<file path="src/rtl/serializer_right5_pkg.sv">
// Shared definitions for the LSB-first word serializer: state encoding,
// default word width and the bit-counter width rule.
package serializer_right5_pkg;

   localparam int DEFAULT_WIDTH = 5;

   typedef enum logic {
      IDLE  = 1'b0,
      SHIFT = 1'b1
   } state_t;

   // Counter must hold 0..width-1; a one-bit word still needs a one-bit counter.
   function automatic int count_width(input int width);
      return (width > 1) ? $clog2(width) : 1;
   endfunction

endpackage

</file>
<file path="src/rtl/serializer_right5_bit_counter.sv">
// Bit position counter for the serializer: synchronous clear, increment,
// and a terminal-count flag at the last bit of a word.
module bit_counter
   import serializer_right5_pkg::*;
#(
   parameter int WIDTH = DEFAULT_WIDTH
) (
   input  logic clockpulse,
   input  logic clear,
   input  logic inc,
   output logic terminal
);

   localparam int CW = count_width(WIDTH);
   localparam logic [CW-1:0] LAST = CW'(WIDTH - 1);

   logic [CW-1:0] bit_count;

   // Wraps to zero after the last bit so the count never exceeds WIDTH-1.
   always_ff @(posedge clockpulse) begin
      if (clear) begin
         bit_count <= '0;
      end else if (inc) begin
         bit_count <= terminal ? '0 : bit_count + CW'(1);
      end
   end

   assign terminal = (bit_count == LAST);

endmodule

</file>
<file path="src/rtl/serializer_right5.sv">
// Parallel-to-serial converter feeding a right-shifting register, LSB first,
// with gapless back-to-back words and a registered word_done pulse.
module serializer_right5
   import serializer_right5_pkg::*;
#(
   parameter int WIDTH = DEFAULT_WIDTH
) (
   input  logic             clockpulse,
   input  logic             clear,
   input  logic             load,
   input  logic [WIDTH-1:0] data_in,
   output logic             ready,
   output logic             serial_output,
   output logic             shift_active,
   output logic             word_done
);

   state_t           state;
   state_t           state_next;
   logic [WIDTH-1:0] hold;
   logic             terminal;
   logic             capture;

   bit_counter #(.WIDTH(WIDTH)) u_bit_counter (
      .clockpulse (clockpulse),
      .clear      (clear | capture),
      .inc        (shift_active),
      .terminal   (terminal)
   );

   assign shift_active  = (state == SHIFT);
   assign ready         = (state == IDLE) || terminal;
   assign capture       = ready & load;
   assign serial_output = shift_active & hold[0];

   always_comb begin
      state_next = state;
      case (state)
         IDLE:    if (load) state_next = SHIFT;
         SHIFT:   if (terminal) state_next = load ? SHIFT : IDLE;
         default: state_next = IDLE;
      endcase
   end

   // Capture on an accepted load, otherwise shift while a word is in flight.
   always_ff @(posedge clockpulse) begin
      if (clear) begin
         state     <= IDLE;
         hold      <= '0;
         word_done <= 1'b0;
      end else begin
         state     <= state_next;
         word_done <= shift_active & terminal;
         if (capture) begin
            hold <= data_in;
         end else if (shift_active) begin
            hold <= hold >> 1;
         end
      end
   end

endmodule

</file>
<file path="config.mk">
export PLATFORM = asap7
export DESIGN_NAME = serializer_right5
export DESIGN_NICKNAME = d
export VERILOG_FILES = /design/src/rtl/serializer_right5_pkg.sv /design/src/rtl/serializer_right5_bit_counter.sv /design/src/rtl/serializer_right5.sv
export SDC_FILE = /design/constraint.sdc
export NUM_CORES = 1
export LEC_CHECK = 0
export BUFFER_PORTS_ARGS = -buffer_cell BUFx4_ASAP7_75t_R
export CELL_PAD_IN_SITES_DETAIL_PLACEMENT = 1
export CELL_PAD_IN_SITES_GLOBAL_PLACEMENT = 1
export CORE_UTILIZATION = 35
export CORNER = TC
export CTS_CLUSTER_DIAMETER = 15
export DETAILED_ROUTE_END_ITERATION = 8
export PLACE_DENSITY_LB_ADDON = 0.1
export SLEW_MARGIN = 20
export SYNTH_ARGS = -nofsm -noshare
export SYNTH_HDL_FRONTEND = slang
export SYNTH_SLANG_ARGS = --single-unit
</file>
<file path="constraint.sdc">
# times in ps, capacitances in fF
create_clock -name clockpulse -period 200 [get_ports clockpulse]
set_input_delay 20 -clock clockpulse [delete_from_list [all_inputs] [get_ports clockpulse]]
set_output_delay 20 -clock clockpulse [all_outputs]
set_load 5 [all_outputs]
</file>
After elaboration in Yosys (flattened, before gate mapping)
Cells that the tools add are included.
{"block": "op_classes", "reduce_logical": 2, "mux": 6, "addsub": 1, "eq_ne": 1, "bitwise": 5}
{"op": "5-bit two-way mux", "count": 2}
{"op": "3-bit by 1-bit adder with 3-bit output, second input constant", "count": 1}
{"op": "1-bit bitwise AND", "count": 3}
{"op": "3-bit equality test, second input constant", "count": 1}
{"op": "3-bit two-way mux", "count": 1}
{"op": "1-bit two-way mux", "count": 2}
{"op": "1-bit one-hot mux with 2 select lines", "count": 1}
{"op": "2-bit nonzero test", "count": 1}
{"op": "1-bit logical OR", "count": 1}
{"op": "1-bit NOT", "count": 1}
{"op": "1-bit bitwise OR", "count": 1}
{"block": "totals", "word_cells": 19, "regBits": 10, "input_bits": 8, "output_inout_bits": 4}

Longest topological paths before layout
Gate-level depths: netlist of the first run.
{"block": "depth", "ltp_word": 4, "mapped_depth": 5}

Cells and area by module
A second synthesis of the first run with hierarchy kept.
{"block": "hier_totals", "hier_cells": 60, "area_unflattened_um2": 7.407}
{"module": "serializer_right5", "area_each_um2": 5.088, "instances": 1, "cells_each": 40}
{"module": "bit_counter", "area_each_um2": 2.318, "instances": 1, "cells_each": 20}

Least setup slack after synthesis of the first run
OpenSTA, ideal clock, no wires.
{"block": "synth_timing", "kind": "reg2reg", "start": "reg u_bit_counter.bit_count[0]", "end": "reg u_bit_counter.bit_count[0]", "arrival_ps": 182.5, "n_path_buf": 1, "setup_ps": 20.3, "path_slack_ps": -2.8, "t_required_ps": 179.7, "stages_incl_launch_ff": 6, "cell_sequence": "DFFHQNx1 AND2x4 AO21x1 BUFx6f OAI21x1 OA211x2"}
{"block": "synth_between", "elab_chain_cells": 4, "elab_cells_between_ends": 6, "classes_between": "1 x add/sub; 1 x eq/ne; 1 x mux; 2 x bitwise; 1 x reduce/logical"}
{"element": "from (decl)", "line_no": "serializer_right5_bit_counter.sv:17", "source": "logic [CW-1:0] bit_count;"}
{"element": "from (signal assigned)", "line_no": "serializer_right5_bit_counter.sv:24", "source": "bit_count <= terminal ? '0 : bit_count + CW'(1);"}
{"element": "3-bit equality test", "line_no": "serializer_right5_bit_counter.sv:28", "source": "assign terminal = (bit_count == LAST);"}
{"element": "1-bit logical OR", "line_no": "serializer_right5.sv:32", "source": "assign ready = (state == IDLE) || terminal;"}
{"element": "net ready", "line_no": "serializer_right5.sv:12", "source": "output logic ready,"}
{"element": "1-bit bitwise AND", "line_no": "serializer_right5.sv:33", "source": "assign capture = ready & load;"}
{"element": "1-bit bitwise OR", "line_no": "serializer_right5.sv:26", "source": ".clear (clear | capture),"}
The timed path passes the listed nets, and every way through them passes these cells.
A chain may end at the register's enable or synchronous reset.

Worst setup path in the final report of the first run
{"block": "layout_timing", "start": "reg state (netlist: shift_active)", "end": "reg u_bit_counter.bit_count[2]"}
{"block": "layout_between", "elab_chain_cells": 4}
{"element": "from (decl)", "line_no": "serializer_right5.sv:18", "source": "state_t state;"}
{"element": "from (signal assigned)", "line_no": "serializer_right5.sv:52", "source": "state <= state_next;"}
{"element": "1-bit NOT", "line_no": "serializer_right5.sv:32"}
{"element": "1-bit logical OR", "line_no": "serializer_right5.sv:32"}
{"element": "1-bit bitwise AND", "line_no": "serializer_right5.sv:33"}
{"element": "1-bit bitwise OR", "line_no": "serializer_right5.sv:26"}
Parallel ways exist; a longest one is shown, timed or not.

==> results.cfg, run 1 <==
[synth]
avgSynthCellArea_um2 = 0.139
yosysTopAreaCellShare_pct = 39.6
post-synth-top-area-cell = DFFHQNx1
seq_area_frac_synth_pct = 39.6
synth.cell_area_um2 = 7.36
synth-seq-cells = 10
ys_warn_count = 1
synth.net_count = 61
yosysUniqueCellTypes = 21
syn-instance-count = 53
synth_area_leaders = DFFHQNx1 40%, OA222x2 9.5%, NOR2x1 8.3%

[drt]
drtIter0Drc = 12
dr.max_layer_used = M5
wl_m2_um = 57
drt-pass1-iter-count = 2
wl_per_cell_um = 1.37
drt_wl_total_um = 145
ant_nets = 0
via_per_inst = 4.92
m3_length_um = 72
vias = 522
wl_m4_um = 10
drc = 0

[sta]
layout_min_cycle_time_ps = 201
grt_setup_unrepaired = yes
period_share_pct = 100
whs_ps = 4.44
setup_ws_ps = -0.891
max_slew_margin_pct = 83.9
slew_violations = 0
hold_viol = 0
finalClockSkew_ps = 2.41
fmax_mhz = 4980
finalSetupViolations = 2
worst_slew_pin_slew_ps = 51.5

[global_route]
grt.total_usage_pct = 4.80
grt_max_degree = 9
grt_pass1_vias = 546
overflow = 0
grt_pass1_wl_um = 254

[cells_and_area]
seq_area_um2 = 2.93
layout_common_cells = 10 x INVx1, 9 x DFFHQNx1, 8 x BUFx4, 7 x NOR2x1, 6 x BUFx6f
multi_input_area_um2 = 3.72
n_antenna_cell = 0
drive_gt1_share_pct = 54.1
layout_commonest_cell = INVx1
n_fill_cell = 136
final_cells = 106
final_cell_area_um2 = 10.6
area_delta_synth_final_pct = 44.0
nNetsFinal = 83
final_core_util_pct = 54.1

[power]
finalPower_w = 0.000145
power_density_nw_per_um2 = 13700
power.internal_w = 0.000106
power_frac_seq_pct = 44.4
p_clk_share_pct = 31.7
p_switching_w = 0.0000392
combinationalPowerShare_pct = 23.9
switching_share_pct = 27.0
p_leak_nw = 9.50
peakVddDrop_v = 0.00389

[setup_path]
rrSetupSlack_ps = -0.9
cp-end-kind = flip-flop
critical_path.cell_chain = BUFx6f, BUFx6f, OR4x2, OA211x2, NOR2x1
start_kind = flip-flop
required_ps = 229
r2r-start = shift_active$_SDFF_PP0_
path_delay_family = flip-flops
reg2reg_depth = 5
critPathKind = flip-flop to flip-flop
cp_num_buf_inv = 2
r2r-end = u_bit_counter.bit_count[2]$_SDFFE_PP0P_
worst_ep_arrival_time_ps = 230
cp_common_cell = BUFx6f
slowest_delay_ps = 55
crit_path_top_delay_cell = DFFHQNx1
cp_max_fo = 6

[run_status]
status = complete, but fails checks
violations = setup timing

[floorplanning]
fp.dieH_um = 6.59
core_um2 = 19.6
io_pins = 12
std_cell_rows = 16
die_area_um2 = 43.4
initial_core_util_pct = 37.6
dieWidth_um = 6.59

[hold_path]
hp-class = primary input to flip-flop
min_to = shift_active$_SDFF_PP0_
hold-path-cell-count = 2
min_from = clear

[clock_network]
path_clk_slew_ps = 21
cts_buffers = 3
clk_latency_ps = 40
numClockSinks = 10
root_buffer = BUFx2
cts_tree = built
cts_hold_buffers = 0
cts_buffer_depth = 2
htree_levels = 1

[placement]
finalWeightedCongestion = 0.472
placed_area_um2 = 9.48
io_buffers = 11
dp.cells = 97
dpl.hpwl_um = 102

[flow_run]
max-cap-violations = 0
[registers in the layout, summed over array words and instances, names as in the netlist]
name and count:
word_done 1, hold 5, u_bit_counter.bit_count 3, shift_active 1
[kinds of logic (layout without fill, tap and decap cells)]
kind of cell	Yosys count	in the layout	share of synthesized area [%]
AND/OR/NAND/NOR	16	16	20.6
AO/OA/AOI/OAI	13	13	26.5
buffers and inverters	13	34	10.9
flip-flops	10	10	39.6
XOR/XNOR	1	1	2.38
[routing by layer]
layer | vias to the layer above | global-route usage, %
M1 | 222 | -
M2 | 276 | 9.28
M3 | 17 | 9.81
M4 | 7 | 2.48
M5 | 0 | 1.83
M6 | 0 | 0
M7 | - | 0
[cell usage after synthesis, drive strengths merged]
library cell	number
OA21	1
OA222	4
XNOR2	1
AO31	1
BUF	3
NOR2	7
AO21	1
AND2	2
AOI21	1
DFFHQN	10
INV	10
OA211	2
OAI21	1
OA31	1
OR4	1
OR3	2
NAND2	3
AND4	1
OAI22	1
[power by group through the flow]
| stage | registers, W | clock network [W] | logic, W |
|---|---|---|---|
| global route | 0.0000644 | 0.0000488 | 0.0000362 |
| detailed placement | 0.0000675 | 0 | 0.0000282 |
| global placement | 0.0000673 | 0 | 0.0000283 |
| finish | 0.0000644 | 0.0000461 | 0.0000347 |
| CTS | 0.0000643 | 0.0000469 | 0.0000340 |
| floorplan | 0.0000673 | 0 | 0.0000207 |
[timing repair]
action / in CTS / in global routing
resized for setup: 7 / 4
setup buffers: 5 / 0
pin swaps: 1 / 3
setup endpoints to repair: 2 / 6
[stage by stage]
| stage | setup WS, ps | setup TNS, ps |
|---|---|---|
| finish | -0.891 | -1.25 |
| global route | -5.00 | -10.6 |
| CTS | -0.240 | -0.240 |
| detailed placement | 1.09 | 0 |
| global placement | 4.82 | 0 |
| floorplan | 2.95 | 0 |
[layout make-up]
cell class,count,share of cell area (%)
well taps,32,8.80
clock buffers,4,3.16
repair buffers,20,21.2
flip-flops and latches,10,27.6
inverters,10,4.13
multi-input cells,30,35.1
[how the worst max path moves through the flow]
| stage | startpoint | end | cells past startpoint |
|---|---|---|---|
| floorplan | u_bit_counter.bit_count[0]$_SDFFE_PP0P_ | u_bit_counter.bit_count[2]$_SDFFE_PP0P_ | 4 |
| global placement | u_bit_counter.bit_count[1]$_SDFFE_PP0P_ | u_bit_counter.bit_count[2]$_SDFFE_PP0P_ | 4 |
| detailed placement | u_bit_counter.bit_count[0]$_SDFFE_PP0P_ | u_bit_counter.bit_count[2]$_SDFFE_PP0P_ | 4 |
| CTS | shift_active$_SDFF_PP0_ | u_bit_counter.bit_count[2]$_SDFFE_PP0P_ | 5 |
| global route | u_bit_counter.bit_count[0]$_SDFFE_PP0P_ | ready | 3 |
| finish | shift_active$_SDFF_PP0_ | u_bit_counter.bit_count[2]$_SDFFE_PP0P_ | 5 |
Power figures use the tool's default switching activity.
==> run 2: changes to the inputs <==
--- a/config.mk
+++ b/config.mk
@@ -8,8 +8,10 @@
 export BUFFER_PORTS_ARGS = -buffer_cell BUFx4_ASAP7_75t_R
 export CELL_PAD_IN_SITES_DETAIL_PLACEMENT = 1
 export CELL_PAD_IN_SITES_GLOBAL_PLACEMENT = 1
+export CORE_MARGIN = 0.75
 export CORE_UTILIZATION = 35
 export CORNER = TC
+export CTS_BUF_LIST = BUFx2_ASAP7_75t_R
 export CTS_CLUSTER_DIAMETER = 15
 export DETAILED_ROUTE_END_ITERATION = 8
 export PLACE_DENSITY_LB_ADDON = 0.1
==> run 2 against run 1 <==
The run still ends with setup timing unresolved. Clock skew barely moved. Sequential share of layout area rose by 0.62 points. Core utilization fell by 1.2 points. Worst hold slack got worse by 1.9 ps. Clock power fell by 15%. Routed wire length rose by 5.5%. Flip-flop and latch count did not move. Final area fell by 2.2%. Sequential power barely moved. Count of clock-buffer cells in the layout fell by 1. Cell count did not move. Critical endpoint unchanged.
==> results.cfg, run 2 (synthesis results as in run 1) <==
[run_status]
status = complete, but fails checks
violations = setup timing

[setup_path]
worst_ep_arrival_time_ps = 235
required_ps = 232
slowest_delay_ps = 65
crit_path_top_delay_cell = DFFHQNx2
path_delay_family = flip-flops
reg2reg_depth = 5
cp.depth = 5
critical_path.cell_chain = BUFx3, XNOR2x1, OR3x1, OA211x2, NOR2x1
start_kind = flip-flop
critPathKind = flip-flop to flip-flop
cp_num_buf_inv = 1
cp-end-kind = flip-flop
cp_max_fo = 4

[clock_network]
cts_buffers = 3
numClockSinks = 10
root_buffer = BUFx2
cts_tree = built
htree_levels = 1
clk_latency_ps = 41
path_clk_slew_ps = 22
cts_buffer_depth = 2

[cells_and_area]
top_regs = hold x5, u_bit_counter.bit_count x3
top_register = hold
layout_commonest_cell = INVx1
largest_reg_flops = 5
layout_common_cells = 10 x INVx1, 9 x DFFHQNx1, 8 x BUFx4, 8 x BUFx3, 7 x NOR2x1
area_delta_synth_final_pct = 40.8
drive_gt1_share_pct = 54.1
nNetsFinal = 83
final_cells = 106
n_antenna_cell = 0

[floorplanning]
std_cell_rows = 16
die_area_um2 = 37.0
fp.dieH_um = 6.09
core_um2 = 19.6
initial_core_util_pct = 37.6
io_pins = 12
dieWidth_um = 6.09

[sta]
setup_ws_ps = -3.39
timing.setup.tns_ps = -4.31
finalSetupViolations = 3
fmax_mhz = 4920
finalClockSkew_ps = 2.45
max_slew_margin_pct = 84.1
hold_viol = 0
layout_min_cycle_time_ps = 203
slew_violations = 0
period_share_pct = 102
grt_setup_unrepaired = yes
worst_slew_pin_slew_ps = 50.7

[placement]
preCtsSetupSlack_ps = 2.38
dpl.hpwl_um = 101
finalWeightedCongestion = 0.474
dp.cells = 97
io_buffers = 11

[drt]
drt-pass1-iter-count = 3
drc = 0
vias = 537
wl_per_cell_um = 1.44
drt_wl_total_um = 153
ant_nets = 0
via_per_inst = 5.07
drtIter0Drc = 16

[power]
power_density_nw_per_um2 = 13200
peakVddDrop_v = 0.00397
p_leak_nw = 9.04

[flow_run]
max-cap-violations = 0

[global_route]
grt_pass1_vias = 567
grt_max_degree = 9
grt_pass1_wl_um = 251
overflow = 0
grt.total_usage_pct = 6.01

[hold_path]
hold-path-cell-count = 2
hp-class = primary input to flip-flop
## run 2: cell count changes in the layout (fill, tap and decap cells not counted)
cell and delta:
BUFx4f -1, INVx2 +1, BUFx6f -3, BUFx3 +3
## run 2: worst paths after layout
check                                                              from                                      end  slack [ps]
worst min-delay path                                              clear                  shift_active$_SDFF_PP0_           3
worst max register to register  u_bit_counter.bit_count[0]$_SDFFE_PP0P_  u_bit_counter.bit_count[2]$_SDFFE_PP0P_          -3
worst min register to register                     hold[4]$_SDFFE_PP0P_                     hold[4]$_SDFFE_PP0P_          70
worst max-delay path            u_bit_counter.bit_count[0]$_SDFFE_PP0P_  u_bit_counter.bit_count[2]$_SDFFE_PP0P_          -3
## run 2: area by class of cell
| class | count | area (µm²) |
|---|---|---|
| clock buffer | 3 | 0.219 |
| clock inverter | 1 | 0.0583 |
| fill | 139 | 9.23 |
| inverter | 10 | 0.437 |
| multi-input combinational | 30 | 3.72 |
| sequential | 10 | 2.93 |
| tap | 32 | 0.933 |
| timing repair buffer | 20 | 2.07 |
## run 2: layer usage
| layer | vias up | GRT usage (%) | wire length [µm] |
|---|---|---|---|
| M7 | - | 0 | 0 |
| M6 | 0 | 0 | 0 |
| M5 | 0 | 3.47 | 5 |
| M4 | 8 | 2.63 | 10 |
| M3 | 20 | 12.3 | 78 |
| M2 | 287 | 11.1 | 57 |
| M1 | 222 | - | - |
## run 2: per-stage QoR
step	hold WS [ps]	power, W	area [µm²]	utilization [%]
finish	2.59	0.000137	10.4	52.9
floorplan	33.0	0.0000880	7.38	-
CTS	1.63	0.000137	10.3	52.4
global route	0.874	0.000142	10.4	52.9
global placement	49.0	0.0000950	9.42	48.1
detailed placement	49.0	0.0000951	9.42	48.1
## run 2: where the power goes
| group | total [W] | internal (W) | switching [W] |
|---|---|---|---|
| Clock | 0.0000393 | 0.0000166 | 0.0000227 |
| Sequential | 0.0000644 | 0.0000625 | 0.00000184 |
| Combinational | 0.0000334 | 0.0000177 | 0.0000157 |
## run 2: repair_timing
| action | 4_1_cts | 5_1_grt |
|---|---|---|
| setup buffers | 5 | 0 |
| gates resized for setup | 4 | 3 |
| pin swaps | 0 | 3 |
| endpoints found under the setup margin | 3 | 9 |
| hold buffers | 0 | 0 |
==> run 3: changes to the inputs <==
==> constraint.sdc (replaced) <==
# times in ps, capacitances in fF
create_clock -name clockpulse -period 200 [get_ports clockpulse]
set_input_delay 40 -clock clockpulse [delete_from_list [all_inputs] [get_ports clockpulse]]
set_output_delay 40 -clock clockpulse [all_outputs]
set_load 5 [all_outputs]
==> run 3 against run 2 <==
The flow still finishes with violations (setup timing). Die area stayed put. Combinational power is 10% higher. Fmax is 6.7% lower. Via count is 4.8% higher. Critical endpoint is now ready. Highest routed layer unchanged.
==> results.cfg, run 3 (synthesis results as in run 1) <==
[run_status]
status = complete, but fails checks
violations = setup timing

[drt]
drt-pass1-iter-count = 2
drt_wl_total_um = 162
via_per_inst = 5.17
drtIter0Drc = 3
ant_nets = 0
drc = 0
vias = 563
wl_per_cell_um = 1.49

[global_route]
grt.total_usage_pct = 6.18
grt_max_degree = 9
grt_pass1_wl_um = 267
overflow = 0
grt_pass1_vias = 550

[setup_path]
rrSetupSlack_ps = -15
r2r-end = u_bit_counter.bit_count[2]$_SDFFE_PP0P_
cp_max_fo = 2
worst_ep_arrival_time_ps = 178
r2r-start = u_bit_counter.bit_count[0]$_SDFFE_PP0P_
required_ps = 160
cp-end-kind = output port
critPathKind = flip-flop to output port
reg2reg_depth = 6
start_kind = flip-flop

[sta]
finalSetupViolations = 8
period_share_pct = 109
hold_viol = 0
fmax_mhz = 4590
timing.setup.tns_ps = -62.5
max_slew_margin_pct = 84.0
slew_violations = 0
finalClockSkew_ps = 3.72
worst_slew_pin_slew_ps = 51.1
layout_min_cycle_time_ps = 218
setup_ws_ps = -18.0
grt_setup_unrepaired = yes

[placement]
dp.cells = 98
finalWeightedCongestion = 0.470
dpl.hpwl_um = 110
io_buffers = 11

[cells_and_area]
largest_reg_flops = 5
layout_common_cells = 9 x DFFHQNx1, 9 x BUFx3, 8 x INVx1, 8 x BUFx4, 7 x NOR2x1
area_delta_synth_final_pct = 46.7
seq_area_um2 = 2.93
nNetsFinal = 86
final_core_util_pct = 55.1
multi_input_area_um2 = 3.76
final_cells = 109
top_regs = hold x5, u_bit_counter.bit_count x3
n_antenna_cell = 0
n_fill_cell = 141
top_register = hold
drive_gt1_share_pct = 58.4

[power]
p_leak_nw = 9.76
peakVddDrop_v = 0.00435
power_density_nw_per_um2 = 13200
finalPower_w = 0.000143

[hold_path]
hold-path-cell-count = 2
hp-class = primary input to flip-flop
min_from = clear
min_to = shift_active$_SDFF_PP0_

[floorplanning]
die_area_um2 = 37.0
core_um2 = 19.6
io_pins = 12
std_cell_rows = 16
dieWidth_um = 6.09
initial_core_util_pct = 37.6
fp.dieH_um = 6.09

[clock_network]
numClockSinks = 10
path_clk_slew_ps = 22
cts_tree = built
clk_latency_ps = 40
cts_buffer_depth = 2
cts_hold_buffers = 0
cts_buffers = 3
root_buffer = BUFx2
htree_levels = 1

[flow_run]
max-cap-violations = 0
## run 3: cell count changes in the layout (fill, tap and decap cells not counted)
cell / change
AO21x1: +1
NAND2x2: +1
NAND2x1: -1
INVx1: -2
BUFx2: +1
AO21x2: -1
INVx2: +1
BUFx6f: +1
BUFx3: +1
BUFx4f: +1
## run 3: layout make-up
cell class | count | area share, %
multi-input cells | 30 | 34.8
repair buffers | 23 | 22.4
inverters | 10 | 4.32
clock buffers | 4 | 2.70
flip-flops and latches | 10 | 27.1
well taps | 32 | 8.64
## run 3: repair_timing
item | CTS | global route
setup endpoints to repair | 4 | 9
pin swaps | 3 | 9
gates resized for setup | 7 | 7
setup buffers | 4 | 3
## run 3: worst max-delay path by stage
stage / start / endpoint / cells past startpoint
floorplan: u_bit_counter.bit_count[0]$_SDFFE_PP0P_ / u_bit_counter.bit_count[2]$_SDFFE_PP0P_ / 4
global placement: u_bit_counter.bit_count[0]$_SDFFE_PP0P_ / ready / 3
detailed placement: u_bit_counter.bit_count[0]$_SDFFE_PP0P_ / ready / 3
CTS: u_bit_counter.bit_count[0]$_SDFFE_PP0P_ / ready / 3
global route: shift_active$_SDFF_PP0_ / ready / 3
finish: u_bit_counter.bit_count[0]$_SDFFE_PP0P_ / ready / 3
## run 3: critical path, stage by stage (launching register included)
cell	delay, ps
DFFHQNx2	65
AND2x4	25
AO21x1	25
BUFx6f	23
## run 3: report_power, final
part           switching (W)  internal, W   total, W
logic              0.0000168    0.0000200  0.0000368
clock network      0.0000212    0.0000202  0.0000415
registers         0.00000186    0.0000626  0.0000645
## run 3: metrics by stage
step                hold WS [ps]  cell area [µm²]  worst slack [ps]
CTS                         21.7             10.3             -17.7
floorplan                   53.0             7.38              2.95
global route                21.8             10.8             -23.5
finish                      22.6             10.8             -18.0
detailed placement          69.3             9.51              1.56
global placement            69.5             9.51              4.97
## run 3: metal layers
metal | vias to the layer above | track usage (%) | routed length, µm
M1 | 228 | - | -
M2 | 303 | 12.3 | 62
M3 | 24 | 13.2 | 84
M4 | 8 | 2.86 | 11
M5 | 0 | 1.73 | 3
M6 | 0 | 0 | 0
M7 | - | 0 | 0
